--- config.mk ---
export PLATFORM = asap7
export DESIGN_NAME = hazard_ctrl
export DESIGN_NICKNAME = d
export VERILOG_FILES = /design/src/rtl/hazard_ctrl_pkg.sv /design/src/rtl/hazard_ctrl_fwd_unit.sv /design/src/rtl/hazard_ctrl.sv
export SDC_FILE = /design/constraint.sdc
export NUM_CORES = 1
export LEC_CHECK = 0
export ABC_AREA = 1
export BUFFER_PORTS_ARGS = -buffer_cell BUFx3_ASAP7_75t_R
export CAP_MARGIN = 40
export CORE_MARGIN = 1
export CORE_UTILIZATION = 45
export CORNER = BC
export CTS_BUF_LIST = BUFx8_ASAP7_75t_R
export DETAILED_ROUTE_END_ITERATION = 16
export PLACE_DENSITY = 0.7
export SYNTH_ARGS = -nofsm -noshare
export SYNTH_HDL_FRONTEND = slang
export SYNTH_SLANG_ARGS = --single-unit
--- constraint.sdc ---
# times in ps, capacitances in fF
create_clock -name clk -period 234 [get_ports clk]
set_input_delay 11.7 -clock clk [delete_from_list [all_inputs] [get_ports clk]]
set_output_delay 11.7 -clock clk [all_outputs]
set_load 0.5 [all_outputs]
--- src/rtl/hazard_ctrl_pkg.sv ---
// Shared types and encodings for the pipeline hazard controller.
package hazard_ctrl_pkg;

  typedef enum logic [1:0] {
    IDLE     = 2'd0,
    MUL_WAIT = 2'd1,
    MUL_LAST = 2'd2
  } state_e;

  localparam logic [3:0] ALUOP_MUL = 4'b1111;
  localparam logic [3:0] REG_ZERO  = 4'd0;

  localparam logic [1:0] FWD_RF  = 2'b00;
  localparam logic [1:0] FWD_MEM = 2'b10;
  localparam logic [1:0] FWD_WB  = 2'b01;

  function automatic logic [15:0] sat_inc(input logic [15:0] v);
    return (v == 16'hFFFF) ? v : v + 16'd1;
  endfunction

endpackage

--- src/rtl/hazard_ctrl_fwd_unit.sv ---
// Operand forwarding select for one EX source register; MEM wins over WB.
module fwd_unit
  import hazard_ctrl_pkg::*;
(
  input  logic [3:0] src_i,
  input  logic [3:0] mem_dst_i,
  input  logic       mem_regwrite_i,
  input  logic [3:0] wb_dst_i,
  input  logic       wb_regwrite_i,
  output logic [1:0] sel_o
);

  always_comb begin
    sel_o = FWD_RF;
    if (mem_regwrite_i && (mem_dst_i != REG_ZERO) && (mem_dst_i == src_i)) begin
      sel_o = FWD_MEM;
    end else if (wb_regwrite_i && (wb_dst_i != REG_ZERO) && (wb_dst_i == src_i)) begin
      sel_o = FWD_WB;
    end
  end

endmodule

--- src/rtl/hazard_ctrl.sv ---
// Pipeline hazard controller: forwarding, load-use stall, redirect flush,
// multi-cycle multiply stall FSM and saturating event counters.
module hazard_ctrl
  import hazard_ctrl_pkg::*;
#(
  parameter int unsigned MUL_LAT = 3
) (
  input  logic        clk,
  input  logic        rst_n,
  input  logic [3:0]  id_rs,
  input  logic [3:0]  id_rt,
  input  logic        id_uses_rt,
  input  logic        ex_valid,
  input  logic [3:0]  ex_rs,
  input  logic [3:0]  ex_rt,
  input  logic [3:0]  ex_dst,
  input  logic        ex_memread,
  input  logic        ex_regwrite,
  input  logic [3:0]  ex_aluop,
  input  logic        ex_jump,
  input  logic        ex_branch,
  input  logic        ex_zero,
  input  logic [19:0] ex_jadr,
  input  logic [11:0] ex_badr,
  input  logic [3:0]  mem_dst,
  input  logic [3:0]  wb_dst,
  input  logic        mem_regwrite,
  input  logic        wb_regwrite,
  output logic        stall_if,
  output logic        stall_id,
  output logic        hold_ex,
  output logic        bubble_ex,
  output logic        bubble_mem,
  output logic        flush_if_id,
  output logic        redirect_valid,
  output logic [15:0] redirect_pc,
  output logic [1:0]  fwd_a,
  output logic [1:0]  fwd_b,
  output logic [15:0] stall_cnt,
  output logic [15:0] flush_cnt,
  output logic        mul_busy
);

  state_e      state_q, state_d;
  logic [3:0]  cnt_q, cnt_d;
  logic [15:0] stall_cnt_q, flush_cnt_q;

  logic        redirect_hit, mul_hit, lu_hit;
  logic        mul_stall, do_lu, do_redir;
  logic [1:0]  fwd_a_raw, fwd_b_raw;

  // ex_regwrite and the upper jump-target bits carry no hazard information.
  logic        unused_ok;
  assign unused_ok = ^{ex_regwrite, ex_jadr[19:16]};

  assign redirect_hit = ex_valid && (ex_jump || (ex_branch && ex_zero));
  assign mul_hit      = ex_valid && (ex_aluop == ALUOP_MUL);
  assign lu_hit       = ex_valid && ex_memread && (ex_dst != REG_ZERO) &&
                        ((ex_dst == id_rs) || (id_uses_rt && (ex_dst == id_rt)));

  fwd_unit u_fwd_a (
    .src_i          (ex_rs),
    .mem_dst_i      (mem_dst),
    .mem_regwrite_i (mem_regwrite),
    .wb_dst_i       (wb_dst),
    .wb_regwrite_i  (wb_regwrite),
    .sel_o          (fwd_a_raw)
  );

  fwd_unit u_fwd_b (
    .src_i          (ex_rt),
    .mem_dst_i      (mem_dst),
    .mem_regwrite_i (mem_regwrite),
    .wb_dst_i       (wb_dst),
    .wb_regwrite_i  (wb_regwrite),
    .sel_o          (fwd_b_raw)
  );

  // All decisions are gated by rst_n so combinational outputs read zero
  // for the whole duration of reset, not just after the next edge.
  always_comb begin
    state_d   = state_q;
    cnt_d     = cnt_q;
    mul_stall = 1'b0;
    do_lu     = 1'b0;
    do_redir  = 1'b0;
    if (rst_n) begin
      case (state_q)
        IDLE: begin
          if (redirect_hit) begin
            do_redir = 1'b1;
          end else if (mul_hit) begin
            mul_stall = 1'b1;
            if (MUL_LAT == 2) begin
              state_d = MUL_LAST;
            end else begin
              state_d = MUL_WAIT;
              cnt_d   = 4'(MUL_LAT - 2);
            end
          end else if (lu_hit) begin
            do_lu = 1'b1;
          end
        end
        MUL_WAIT: begin
          mul_stall = 1'b1;
          cnt_d     = cnt_q - 4'd1;
          if (cnt_q == 4'd1) begin
            state_d = MUL_LAST;
          end
        end
        MUL_LAST: begin
          if (redirect_hit) begin
            do_redir = 1'b1;
          end else if (lu_hit) begin
            do_lu = 1'b1;
          end
          state_d = IDLE;
        end
        default: state_d = IDLE;
      endcase
    end
  end

  always_ff @(posedge clk or negedge rst_n) begin
    if (!rst_n) begin
      state_q     <= IDLE;
      cnt_q       <= '0;
      stall_cnt_q <= '0;
      flush_cnt_q <= '0;
    end else begin
      state_q <= state_d;
      cnt_q   <= cnt_d;
      if (stall_if) begin
        stall_cnt_q <= sat_inc(stall_cnt_q);
      end
      if (redirect_valid) begin
        flush_cnt_q <= sat_inc(flush_cnt_q);
      end
    end
  end

  assign stall_if       = mul_stall | do_lu;
  assign stall_id       = mul_stall | do_lu;
  assign hold_ex        = mul_stall;
  assign bubble_mem     = mul_stall;
  assign bubble_ex      = do_lu | do_redir;
  assign flush_if_id    = do_redir;
  assign redirect_valid = do_redir;
  assign redirect_pc    = !do_redir ? '0 :
                          ex_jump   ? ex_jadr[15:0] : {4'b0000, ex_badr};
  assign fwd_a          = rst_n ? fwd_a_raw : FWD_RF;
  assign fwd_b          = rst_n ? fwd_b_raw : FWD_RF;
  assign mul_busy       = rst_n && (state_q == MUL_WAIT);
  assign stall_cnt      = stall_cnt_q;
  assign flush_cnt      = flush_cnt_q;

endmodule

# ---- After elaboration in Yosys (flattened, before gate mapping)
# Cells that the tools add are included.
dict set report classes {
  mux 28
  reduce_logical 26
  addsub 3
  n_bitwise 4
  n_eq_ne 15
}
# cell count
set op_table {}
lappend op_table {{16-bit by 1-bit adder with 16-bit output, second input constant} 2}
lappend op_table {{16-bit == test, second input constant} 2}
lappend op_table {{16-bit 2-to-1 mux} 2}
lappend op_table {{4-bit == test} 6}
lappend op_table {{1-bit logical AND} 14}
lappend op_table {{2-bit 2-to-1 mux} 7}
lappend op_table {{1-bit 2-to-1 mux} 13}
lappend op_table {{4-bit nonzero test} 3}
lappend op_table {{4-bit 2-to-1 mux} 2}
lappend op_table {{4-bit one-hot mux with 2 select lines} 1}
lappend op_table {{4-bit AND reduction} 2}
lappend op_table {{2-bit inequality test, second input constant} 3}
lappend op_table {{4-bit by 1-bit == test with 1-bit output, second input constant} 1}
lappend op_table {{4-bit == test, second input constant} 1}
lappend op_table {{1-bit one-hot mux with 2 select lines} 2}
lappend op_table {{2-bit one-hot mux with 2 select lines} 1}
lappend op_table {{2-bit AND reduction} 2}
lappend op_table {{4-bit by 1-bit subtractor with 4-bit output, second input constant} 1}
lappend op_table {{2-bit by 1-bit == test with 1-bit output, second input constant} 1}
lappend op_table {{2-bit == test, second input constant} 1}
lappend op_table {{2-bit zero test} 1}
lappend op_table {{1-bit logical OR} 2}
lappend op_table {{1-bit inverter} 2}
lappend op_table {{1-bit OR} 2}
lappend op_table {{2 further kinds} 2}
dict set report totals {
  regBits 38
  elab_cells 80
  in_bits 75
  out_inout_bits 60
}

# ---- Longest topological paths before layout
# Gate-level depths: netlist (run 1).
dict set report depth {
  ltp_word 11
  mapped_depth 9
  mapped_depth_nobuf 9
}

# ---- Hierarchy
# Synthesis (run 1) repeated with hierarchy kept, for this count alone.
dict set report unflattened {
  hier_cells 406
  area_unflattened_um2 51.511
}
# mod area_each_um2 seq_area_each_um2 cells_per_inst instances
set modules_own_cells {}
lappend modules_own_cells {hazard_ctrl 45.650 14.405 354 1}
lappend modules_own_cells {fwd_unit 2.931 0.000 26 2}

# ---- Worst setup path before layout (run 1)
# Ideal clock, no wire load.
dict set report synth_timing {
  kind {reg-to-reg}
  from {register state_q[1]}
  to {register stall_cnt_q[0], in the netlist stall_cnt[0]}
  stages_incl_launch_ff 9
  path_buffers 1
  required_ps 219.1
  arrival_ps 188.7
  setup_slack_ps 30.4
  setup_ps 14.9
  synth_period_minus_slack_ps 203.6
  cell_sequence {DFFASRHQNx1 -> INVx2 -> NOR3x1 -> NOR3x1 -> INVx2 -> OAI21x1 -> BUFx12f -> AOI21x1 -> NOR2x2}
}
dict set report synth_between {
  elab_chain_len 5
  word_cells_on_any_way 9
  classes_between {eq/ne (2); mux (4); bitwise (1); reduce/logical (2)}
}
# element line
set synth_rtl {}
lappend synth_rtl {{start: declaration} hazard_ctrl.sv:44} ;# state_e state_q, state_d;
lappend synth_rtl {{start signal: assignment} hazard_ctrl.sv:131} ;# state_q <= state_d;
lappend synth_rtl {{2-bit by 1-bit == test with 1-bit output, or another cell as far along} hazard_ctrl.sv:88} ;# case (state_q)
lappend synth_rtl {{1-bit one-hot mux with 2 select lines} hazard_ctrl.sv:88}
lappend synth_rtl {{1-bit 2-to-1 mux} hazard_ctrl.sv:87} ;# if (rst_n) begin
lappend synth_rtl {{1-bit OR (*)} --}
lappend synth_rtl {{net stall_id} hazard_ctrl.sv:30} ;# output logic stall_id,
lappend synth_rtl {{2-bit AND reduction (no line) (*)} --}
lappend synth_rtl {{end signal: assignment} hazard_ctrl.sv:134} ;# stall_cnt_q <= sat_inc(stall_cnt_q);
lappend synth_rtl {{end: declaration} hazard_ctrl.sv:46} ;# logic [15:0] stall_cnt_q, flush_cnt_q;
# Mark *: on every way through the listed nets, which the timed path passes. The rest lies on a longest branch.
# A chain may end at the register's enable or synchronous reset.

# ---- Final worst setup path (run 1)
dict set report layout_timing {
  from {register state_q[1]}
  to {output stall_id}
}
dict set report layout_between {
  elab_chain_len 4
  word_cells_on_any_way 8
  classes_between {eq/ne (2); mux (4); bitwise (1); reduce/logical (1)}
}
# element line
set layout_rtl {}
lappend layout_rtl {{2-bit by 1-bit == test with 1-bit output, or another cell as far along} hazard_ctrl.sv:88}
lappend layout_rtl {{1-bit one-hot mux with 2 select lines} hazard_ctrl.sv:88}
lappend layout_rtl {{1-bit 2-to-1 mux} hazard_ctrl.sv:87}
lappend layout_rtl {{1-bit OR (*)} hazard_ctrl.sv:143} ;# assign stall_id = mul_stall | do_lu;
lappend layout_rtl {{end: declaration} hazard_ctrl.sv:30}
# Every way passes the cells marked *; elsewhere a longest branch is shown, timed or not.

==> results of run 1 <==
per-layer routing:
metal  GRT usage  vias up  part of all wire
M4       0.05917       40              0.15
M7             0        -                 0
M3        0.1435      216              0.45
M6             0        0                 0
M1             -     1530                 -
M5       0.02519        0             0.037
M2        0.1660     1914              0.36
power by group:
group / internal, mW / switching [mW] / leakage [nW] / total (mW)
clock network: 0.118 / 0.0856 / 0.962 / 0.204
registers: 0.281 / 0.0712 / 4.28 / 0.353
logic: 0.235 / 0.207 / 36.7 / 0.442
total: 0.635 / 0.364 / 42.0 / 0.998
registers in the layout, indices dropped and copies added (netlist names):
signal / flops
cnt_q: 4
flush_cnt: 16
stall_cnt: 16
state_q: 2
timing repair:
item / in CTS / in global routing
setup buffers: 2 / 1
gates resized for setup: 0 / 0
endpoints found under the setup margin: 13 / 2
area by class of cell:
type	instances	area [um2]	area share
inverters	62	2.814	0.04252
well taps	76	2.216	0.03349
tie cells	38	1.662	0.02512
multi-input cells	281	31.71	0.4792
flip-flops and latches	38	14.41	0.2177
clock inverters	1	0.07290	0.001102
repair buffers	138	12.25	0.1851
clock buffers	6	1.050	0.01586
path summary, 6_finish.rpt:
path                          startpoint       endpoint  slack (ps)  depth (start not counted)
hold / removal                     rst_n  flush_cnt[10]          -3                          2
min in group clk                ex_valid     state_q[0]           3                          3
hold reg to reg            stall_cnt[15]  stall_cnt[15]          38                          1
setup / recovery              state_q[1]       stall_id          12                          7
setup reg to reg              state_q[1]   stall_cnt[5]          19                          7
max in group asynchronous          rst_n   stall_cnt[7]         206                          2
worst max-delay path, cell delays in order (launching register included):
cell and delay (ps):
DFFASRHQNx1 54, INVx2 19, NOR3x1 19, NOR3x1 19, INVx2 7, OAI21x1 11, BUFx6f 21, BUFx3 17
layout by cell type (no fill, tap or decap), drive strengths merged:
| cell type | n |
|---|---|
| AND2 | 42 |
| OR4 | 2 |
| XOR2 | 23 |
| TIEHI | 38 |
| OR5 | 2 |
| BUF | 144 |
| AO21 | 21 |
| AOI21 | 33 |
| NAND3 | 9 |
| AND5 | 1 |
| NOR3 | 9 |
| OAI21 | 15 |
| XNOR2 | 14 |
| INV | 63 |
| NOR2 | 55 |
| AOI22 | 3 |
| AND3 | 13 |
| NAND2 | 34 |
| OA21 | 5 |
| DFFASRHQN | 38 |
metrics by stage:
stage | util | hold slack (ps) | power (mW) | cell area (um2) | setup slack [ps]
CTS | 0.6117 | 2.303 | 1.006 | 66.09 | 7.807
detailed placement | 0.5992 | 37.81 | 0.8015 | 64.74 | 21.98
global placement | 0.5992 | 37.66 | 0.7958 | 64.74 | 23.62
global route | 0.6126 | 2.740 | 1.039 | 66.18 | -0.2061
floorplan | - | -5.204 | 0.6512 | 52.05 | 30.39
finish | 0.6126 | -3.264 | 0.9984 | 66.18 | 11.91
logic make-up (layout without fill, tap and decap cells):
logic type	after synthesis	count (layout)	synth area share
buffers and inverters	75	207	0.08471
other	1	38	0.0008673
XOR/XNOR	37	37	0.1177
AND/OR/NAND/NOR	167	167	0.3449
flip-flops	38	38	0.2856
AO/OA/AOI/OAI	77	77	0.1662
==> flow_summary.ini, run 1 <==
[synthesis]
async_reset_ff_frac = 1.000
syn_area_per_cell_um2 = 0.1277
synth_common_cells = 55 x INVx1, 43 x NOR2x1, 41 x AND2x2
syn_inst = 395
synth_most_common_cell = INVx1
synth-main-ff-cell = DFFASRHQNx1
synth_warnings = 1
synth_top_area_share = 0.2856
synth_area_leader_cell = DFFASRHQNx1
synth_cell_type_count = 28
synth_seq_cells = 38
netlist_area_um2 = 50.43
synth_area_leaders = DFFASRHQNx1 29%, AOI21x1 7.6%, NOR2x1 7.5%, XOR2x2 7.3%, AND2x2 7.1%
yosysSeqAreaShare = 0.2856

[pwr]
p_leak_nw = 41.98
power.density_nw_per_um2 = 15090
ir_drop_uv = 6554

[global_route]
grt_remaining_overflow = 0
grt_pass1_vias = 3695
grt_max_degree = 44
grt_pass1_wl_mm = 1.698
grt_util_all_layers = 0.07944

[clock_tree]
clkTransAtPathRegs_ps = 12
holdBufCountCts = 0
clockRootBuffer = BUFx8
cts_max_path_buffers = 2
cts_tree = built
cts_inserted_buffers = 5
clk_latency_ps = 36
cts_max_level = 2
cts.sink_count = 38

[drt]
drc_errors = 0
viasPerCell = 5.781
routedWlPerCell_um = 1.578
antenna_left = 0
m4WireLength_um = 154
m2_length_um = 363
wl_m3_um = 455
dr.first_iter.drc_count = 40
first_pass_iters = 3
vias = 3700
routed_wl_mm = 1.010

[sta]
skew_ps = 1.640
drv_slew = 0
period_needed_ps = 222.1
timing.slew.headroom = 0.6679
worst_pin_slew_ps = 106.3
finalHoldViolCount = 2
whs_ps = -3.264
max_freq_mhz = 4503
final-setup-viol-count = 0
post-route-period-util = 0.9491
tns_ps = 0

[outcome]
status = finished, violations left
violations = negative hold slack

[cells_and_area]
diodes = 0
drive_gt1_frac = 0.4557
stdcell_count = 640
fillers = 609
synthToLayoutAreaGrowth_pct = 31.22
finalNetCount = 639

[worst_setup_path]
critPathCaptureType = output port
cp.required_ps = 222
crit_type = flop to output port
startpoint_type = flop
worstPathMaxFanout = 20
arrival_ps = 210

[worst_hold_path]
hold_class = input port to asynchronous set/reset pin

[placement]
gp_congestion = 0.5423
dpl.cell_count = 630
port-buffer-count = 129
dp_hpwl_um = 857.5

[floorplan]
num_io_pins = 135
core_um2 = 108.0
rows = 38
start_util = 0.4668
dieArea_um2 = 158.4
die-height_um = 12.59
die_x_um = 12.59

[run]
maxCapViolCount = 0
Power figures use the tool's default switching activity.
==> run 2: changes to the inputs <==
Settings changed: SYNTH_HIERARCHICAL set to 1, SYNTH_MINIMUM_KEEP_SIZE set to 0.
==> flow_summary.ini, run 2 <==
[outcome]
status = completed

[worst_setup_path]
critPathCaptureType = output port
slowest_stage = DFFASRHQNx1
arrival_ps = 212
cpLargestDelayFamily = simple AND/OR/NAND/NOR gates
crit_path_cell_trace = NAND2x1 -> OR2x2 -> NOR2x1 -> BUFx6f -> AND2x2 -> BUFx3
crit_type = flop to output port
r2r_cells = 8
worstReg2RegStart = stall_cnt[1]
startpoint = state_q[0]
crit_buf_inv = 2
cp.required_ps = 222
worstPathMaxFanout = 21
startpoint_type = flop
crit_path_max_incr_delay_ps = 54
cp.depth = 6

[sta]
timing.slew.headroom = 0.7529
worst_pin_slew_ps = 79.06
period_needed_ps = 223.6
rsz0062_at_grt = no
tns_ps = 0
final-setup-viol-count = 0
max_freq_mhz = 4473
drv_slew = 0
skew_ps = 1.987
post-route-period-util = 0.9554
finalHoldViolCount = 0

[global_route]
grt_pass1_vias = 3893
grt_util_all_layers = 0.07698
grt_max_degree = 35
grt_pass1_wl_mm = 1.678
grt_remaining_overflow = 0

[clock_tree]
cts_tree = built
clkTransAtPathRegs_ps = 12
clk_latency_ps = 36
clockRootBuffer = BUFx8
cts_max_level = 2
cts.sink_count = 38
cts_max_path_buffers = 2
cts_inserted_buffers = 5

[floorplan]
core_um2 = 112.0
die-height_um = 12.70
rows = 39
start_util = 0.4598
die_x_um = 12.70
num_io_pins = 135
dieArea_um2 = 161.3

[cells_and_area]
final_common_cell = BUFx3
drive_gt1_frac = 0.4293
layout_common_cells = 143 x BUFx3, 55 x NOR2x1, 52 x INVx1, 38 x DFFASRHQNx1, 38 x TIEHIx1
synthToLayoutAreaGrowth_pct = 33.43
finalNetCount = 662
diodes = 0

[synthesis]
yosysSeqAreaShare = 0.2796
synth_area_leaders = DFFASRHQNx1 28%, XOR2x2 10%, NOR2x1 9.3%, AOI21x1 6.6%, AND2x2 5.9%
syn_inst = 406
async_reset_ff_frac = 1.000
synth_area_leader_cell = DFFASRHQNx1
syn_area_per_cell_um2 = 0.1269
synth_cell_type_count = 32
synth_warnings = 34
synth_top_area_share = 0.2796
synth_most_common_cell = NOR2x1
synth_common_cells = 55 x NOR2x1, 52 x INVx1, 38 x DFFASRHQNx1
netlist_area_um2 = 51.51
synth_seq_cells = 38
synth-main-ff-cell = DFFASRHQNx1

[drt]
dr.first_iter.drc_count = 25
m4WireLength_um = 78
wl_m3_um = 483
routedWlPerCell_um = 1.505
m2_length_um = 363
viasPerCell = 5.859
first_pass_iters = 2
routed_wl_mm = 1.001
vias = 3896
antenna_left = 0
drc_errors = 0

[placement]
port-buffer-count = 129
gp_congestion = 0.5215
dp_hpwl_um = 833

[worst_hold_path]
hold_class = input port to asynchronous set/reset pin

[run]
maxCapViolCount = 0

[pwr]
p_leak_nw = 43.48
power.density_nw_per_um2 = 22570
total_power_mw = 1.551
ir_drop_uv = 10740
[run 2: cell types whose count changed in the layout (fill, tap and decap cells not counted), sizes merged, moves of 4 or more]
cell and change:
AND4 +4, XOR2 +15, AND2 -7, NOR2 +5, INV -5, XNOR2 -6
BUF +12, AOI21 -4, NOR3 +6, NAND2 +4
[run 2: final cells by class]
type | instances | area (um2)
Timing Repair Buffer | 150 | 13.38
Clock inverter | 1 | 0.07290
Inverter | 57 | 2.581
Tie cell | 38 | 1.662
Fill cell | 650 | 43.29
Clock buffer | 6 | 1.050
Tap cell | 78 | 2.274
Sequential cell | 38 | 14.41
Multi-Input combinational cell | 297 | 33.30
[run 2: cells by family after synthesis]
kind of cell              synth area share
AOI/OAI and AO/OA                   0.1577
xor gates and xnor gates            0.1449
buffers and inverters              0.07303
DFF                                 0.2796
other                            0.0008491
and+or+nand+nor                     0.3439
[run 2: stage by stage]
stage	cell area [um2]	hold slack, ps	util	std cells	worst slack, ps
floorplan	53.13	-5.204	-	443	6.941
global placement	66.38	16.46	0.5926	645	5.509
detailed placement	66.38	16.64	0.5926	645	3.411
CTS	67.74	3.997	0.6047	655	1.047
global route	68.73	5.095	0.6136	665	1.114
finish	68.73	6.324	0.6136	665	10.44
[run 2: worst min-delay path, stage by stage]
cell	delay, ps
BUFx2	11
BUFx3	18
BUFx2	21
[run 2: worst paths after layout]
check	endpoint	slack (ps)
max in group asynchronous	stall_cnt[3]	189
setup / recovery	redirect_pc[6]	10
hold / removal	cnt_q[2]	6
hold reg to reg	flush_cnt[8]	40
setup reg to reg	stall_cnt[14]	13
min in group clk	state_q[0]	15
[run 2: routing by layer]
metal	part of all wire	global-route usage
M2	0.36	0.1615
M3	0.48	0.1540
M4	0.078	0.02539
M6	0	0
M5	0.076	0.03681
M7	0	0
[run 2: repair_timing]
action	in CTS	in global routing
pin swaps	1	4
hold endpoints to repair	4	0
gates resized for setup	0	3
setup buffers	1	10
setup endpoints to repair	15	22
hold buffers	2	0
[run 2: where the power goes]
part	internal, mW	switching, mW
sequential	0.338	0.0793
combinational	0.475	0.457
clock	0.118	0.0839
total	0.931	0.620
==> run 3: changes to the inputs <==
Clock period 234 ps to 285 ps, I/O delays scaled along.
==> flow_summary.ini, run 3 (synthesized netlist as in run 2, its figures left out) <==
[pwr]
clkPwrFrac = 0.138
power.internal_mw = 0.7409
p_sw_mw = 0.5069
switching_share = 0.4063
seq_power_share = 0.280
ir_drop_uv = 9491
power.density_nw_per_um2 = 18480
combPwrFrac = 0.582
p_leak_nw = 41.89

[global_route]
grt_pass1_wl_mm = 1.684
grt_util_all_layers = 0.07721
grt_remaining_overflow = 0
grt_max_degree = 27
grt_pass1_vias = 3897

[cells_and_area]
synthToLayoutAreaGrowth_pct = 31.08
drive_gt1_frac = 0.4184
diodes = 0
finalNetCount = 650
layout_common_cells = 135 x BUFx3, 55 x NOR2x1, 52 x INVx1, 38 x DFFASRHQNx1, 38 x TIEHIx1
final_common_cell = BUFx3

[sta]
timing.slew.headroom = 0.7987
drv_slew = 0
max_freq_mhz = 3923
finalHoldViolCount = 0
post-route-period-util = 0.8943
rsz0062_at_grt = no
skew_ps = 1.873
whs_ps = 12.82
worst_pin_slew_ps = 64.41
final-setup-viol-count = 0
period_needed_ps = 254.9
tns_ps = 0

[clock_tree]
cts.sink_count = 38
clockRootBuffer = BUFx8
ctsResizeCount = 0
clk_latency_ps = 36
cts_tree = built
cts_max_path_buffers = 2
cts_inserted_buffers = 5
cts_max_level = 2
clkTransAtPathRegs_ps = 13

[placement]
gp_congestion = 0.5283
dp_hpwl_um = 829.9
port-buffer-count = 129

[worst_hold_path]
holdPathEnd = state_q[0]
hold_class = input port to flop
hold_start = rst_n
holdPathStages = 4

[worst_setup_path]
cp.required_ps = 271
worstReg2RegStart = flush_cnt[1]
worstPathMaxFanout = 10
startpoint_type = flop
critPathCaptureType = output port
r2r_cells = 7
arrival_ps = 241
crit_type = flop to output port
r2r-end = flush_cnt[0]
r2r_slack_ps = 47

[drt]
viasPerCell = 5.861
m4WireLength_um = 81
routedWlPerCell_um = 1.528
dr.first_iter.drc_count = 28
antenna_left = 0
vias = 3833
m2_length_um = 351
wl_m3_um = 493
routed_wl_um = 999
drc_errors = 0
first_pass_iters = 2

[run]
maxCapViolCount = 0

[floorplan]
start_util = 0.4598
rows = 39
dieArea_um2 = 161.3
die-height_um = 12.70
core_um2 = 112.0
die_x_um = 12.70
num_io_pins = 135

[outcome]
status = completed
## run 3: layer usage
metal  track usage  share of wire
M6               0              0
M3          0.1603           0.49
M5         0.03580          0.072
M7               0              0
M4         0.02490          0.081
M2          0.1563           0.35
## run 3: area by class of cell
cell class | count | area, um2
timing repair buffer | 138 | 12.10
tie | 38 | 1.662
multi-input combinational | 297 | 33.30
sequential | 38 | 14.41
inverter | 57 | 2.581
tap | 78 | 2.274
fill | 634 | 44.50
clock buffer | 6 | 1.050
clock inverter | 2 | 0.1458
## run 3: timing repair
item	4_1_cts	5_1_grt
hold buffers	2	0
endpoints found under the hold margin	17	0
setup endpoints to repair	0	2
setup buffers	0	2
## run 3: how the worst max path moves through the flow
stage	startpoint	slack (ps)	end
2_1_floorplan	stall_cnt[0]	58	stall_cnt[3]
3_3_place_gp	state_q[0]	50	stall_id
3_5_place_dp	state_q[0]	48	stall_cnt[13]
4_1_cts	state_q[0]	8	stall_id
5_1_grt	state_q[0]	21	stall_id
6_report	state_q[0]	30	stall_if
## run 3: power by group through the flow
stage / clock network (mW) / logic [mW] / registers (mW)
floorplan: 0 / 0.553 / 0.346
global placement: 0 / 0.718 / 0.352
detailed placement: 0 / 0.726 / 0.353
CTS: 0.175 / 0.728 / 0.350
global route: 0.180 / 0.764 / 0.354
finish: 0.172 / 0.727 / 0.349
## run 3: critical path: stages (launching register included)
cell	delay [ps]
DFFASRHQNx1	57
NAND2x1	26
NOR2x1	12
NAND2x1	11
OAI21x1	26
INVx2	16
OAI21x1	16
BUFx6f	21
BUFx3	14
## run 3: metrics by stage
| stage | total power, mW | worst slack, ps | instances | util | instance area (um2) |
|---|---|---|---|---|---|
| after global routing | 1.299 | 21.31 | 654 | 0.6028 | 67.52 |
| final | 1.248 | 30.11 | 654 | 0.6028 | 67.52 |
| after detailed placement | 1.080 | 48.16 | 642 | 0.5892 | 66.00 |
| after CTS | 1.253 | 8.326 | 652 | 0.6012 | 67.35 |
| after floorplan | 0.8988 | 57.94 | 443 | - | 53.13 |
| after global placement | 1.070 | 50.44 | 642 | 0.5892 | 66.00 |
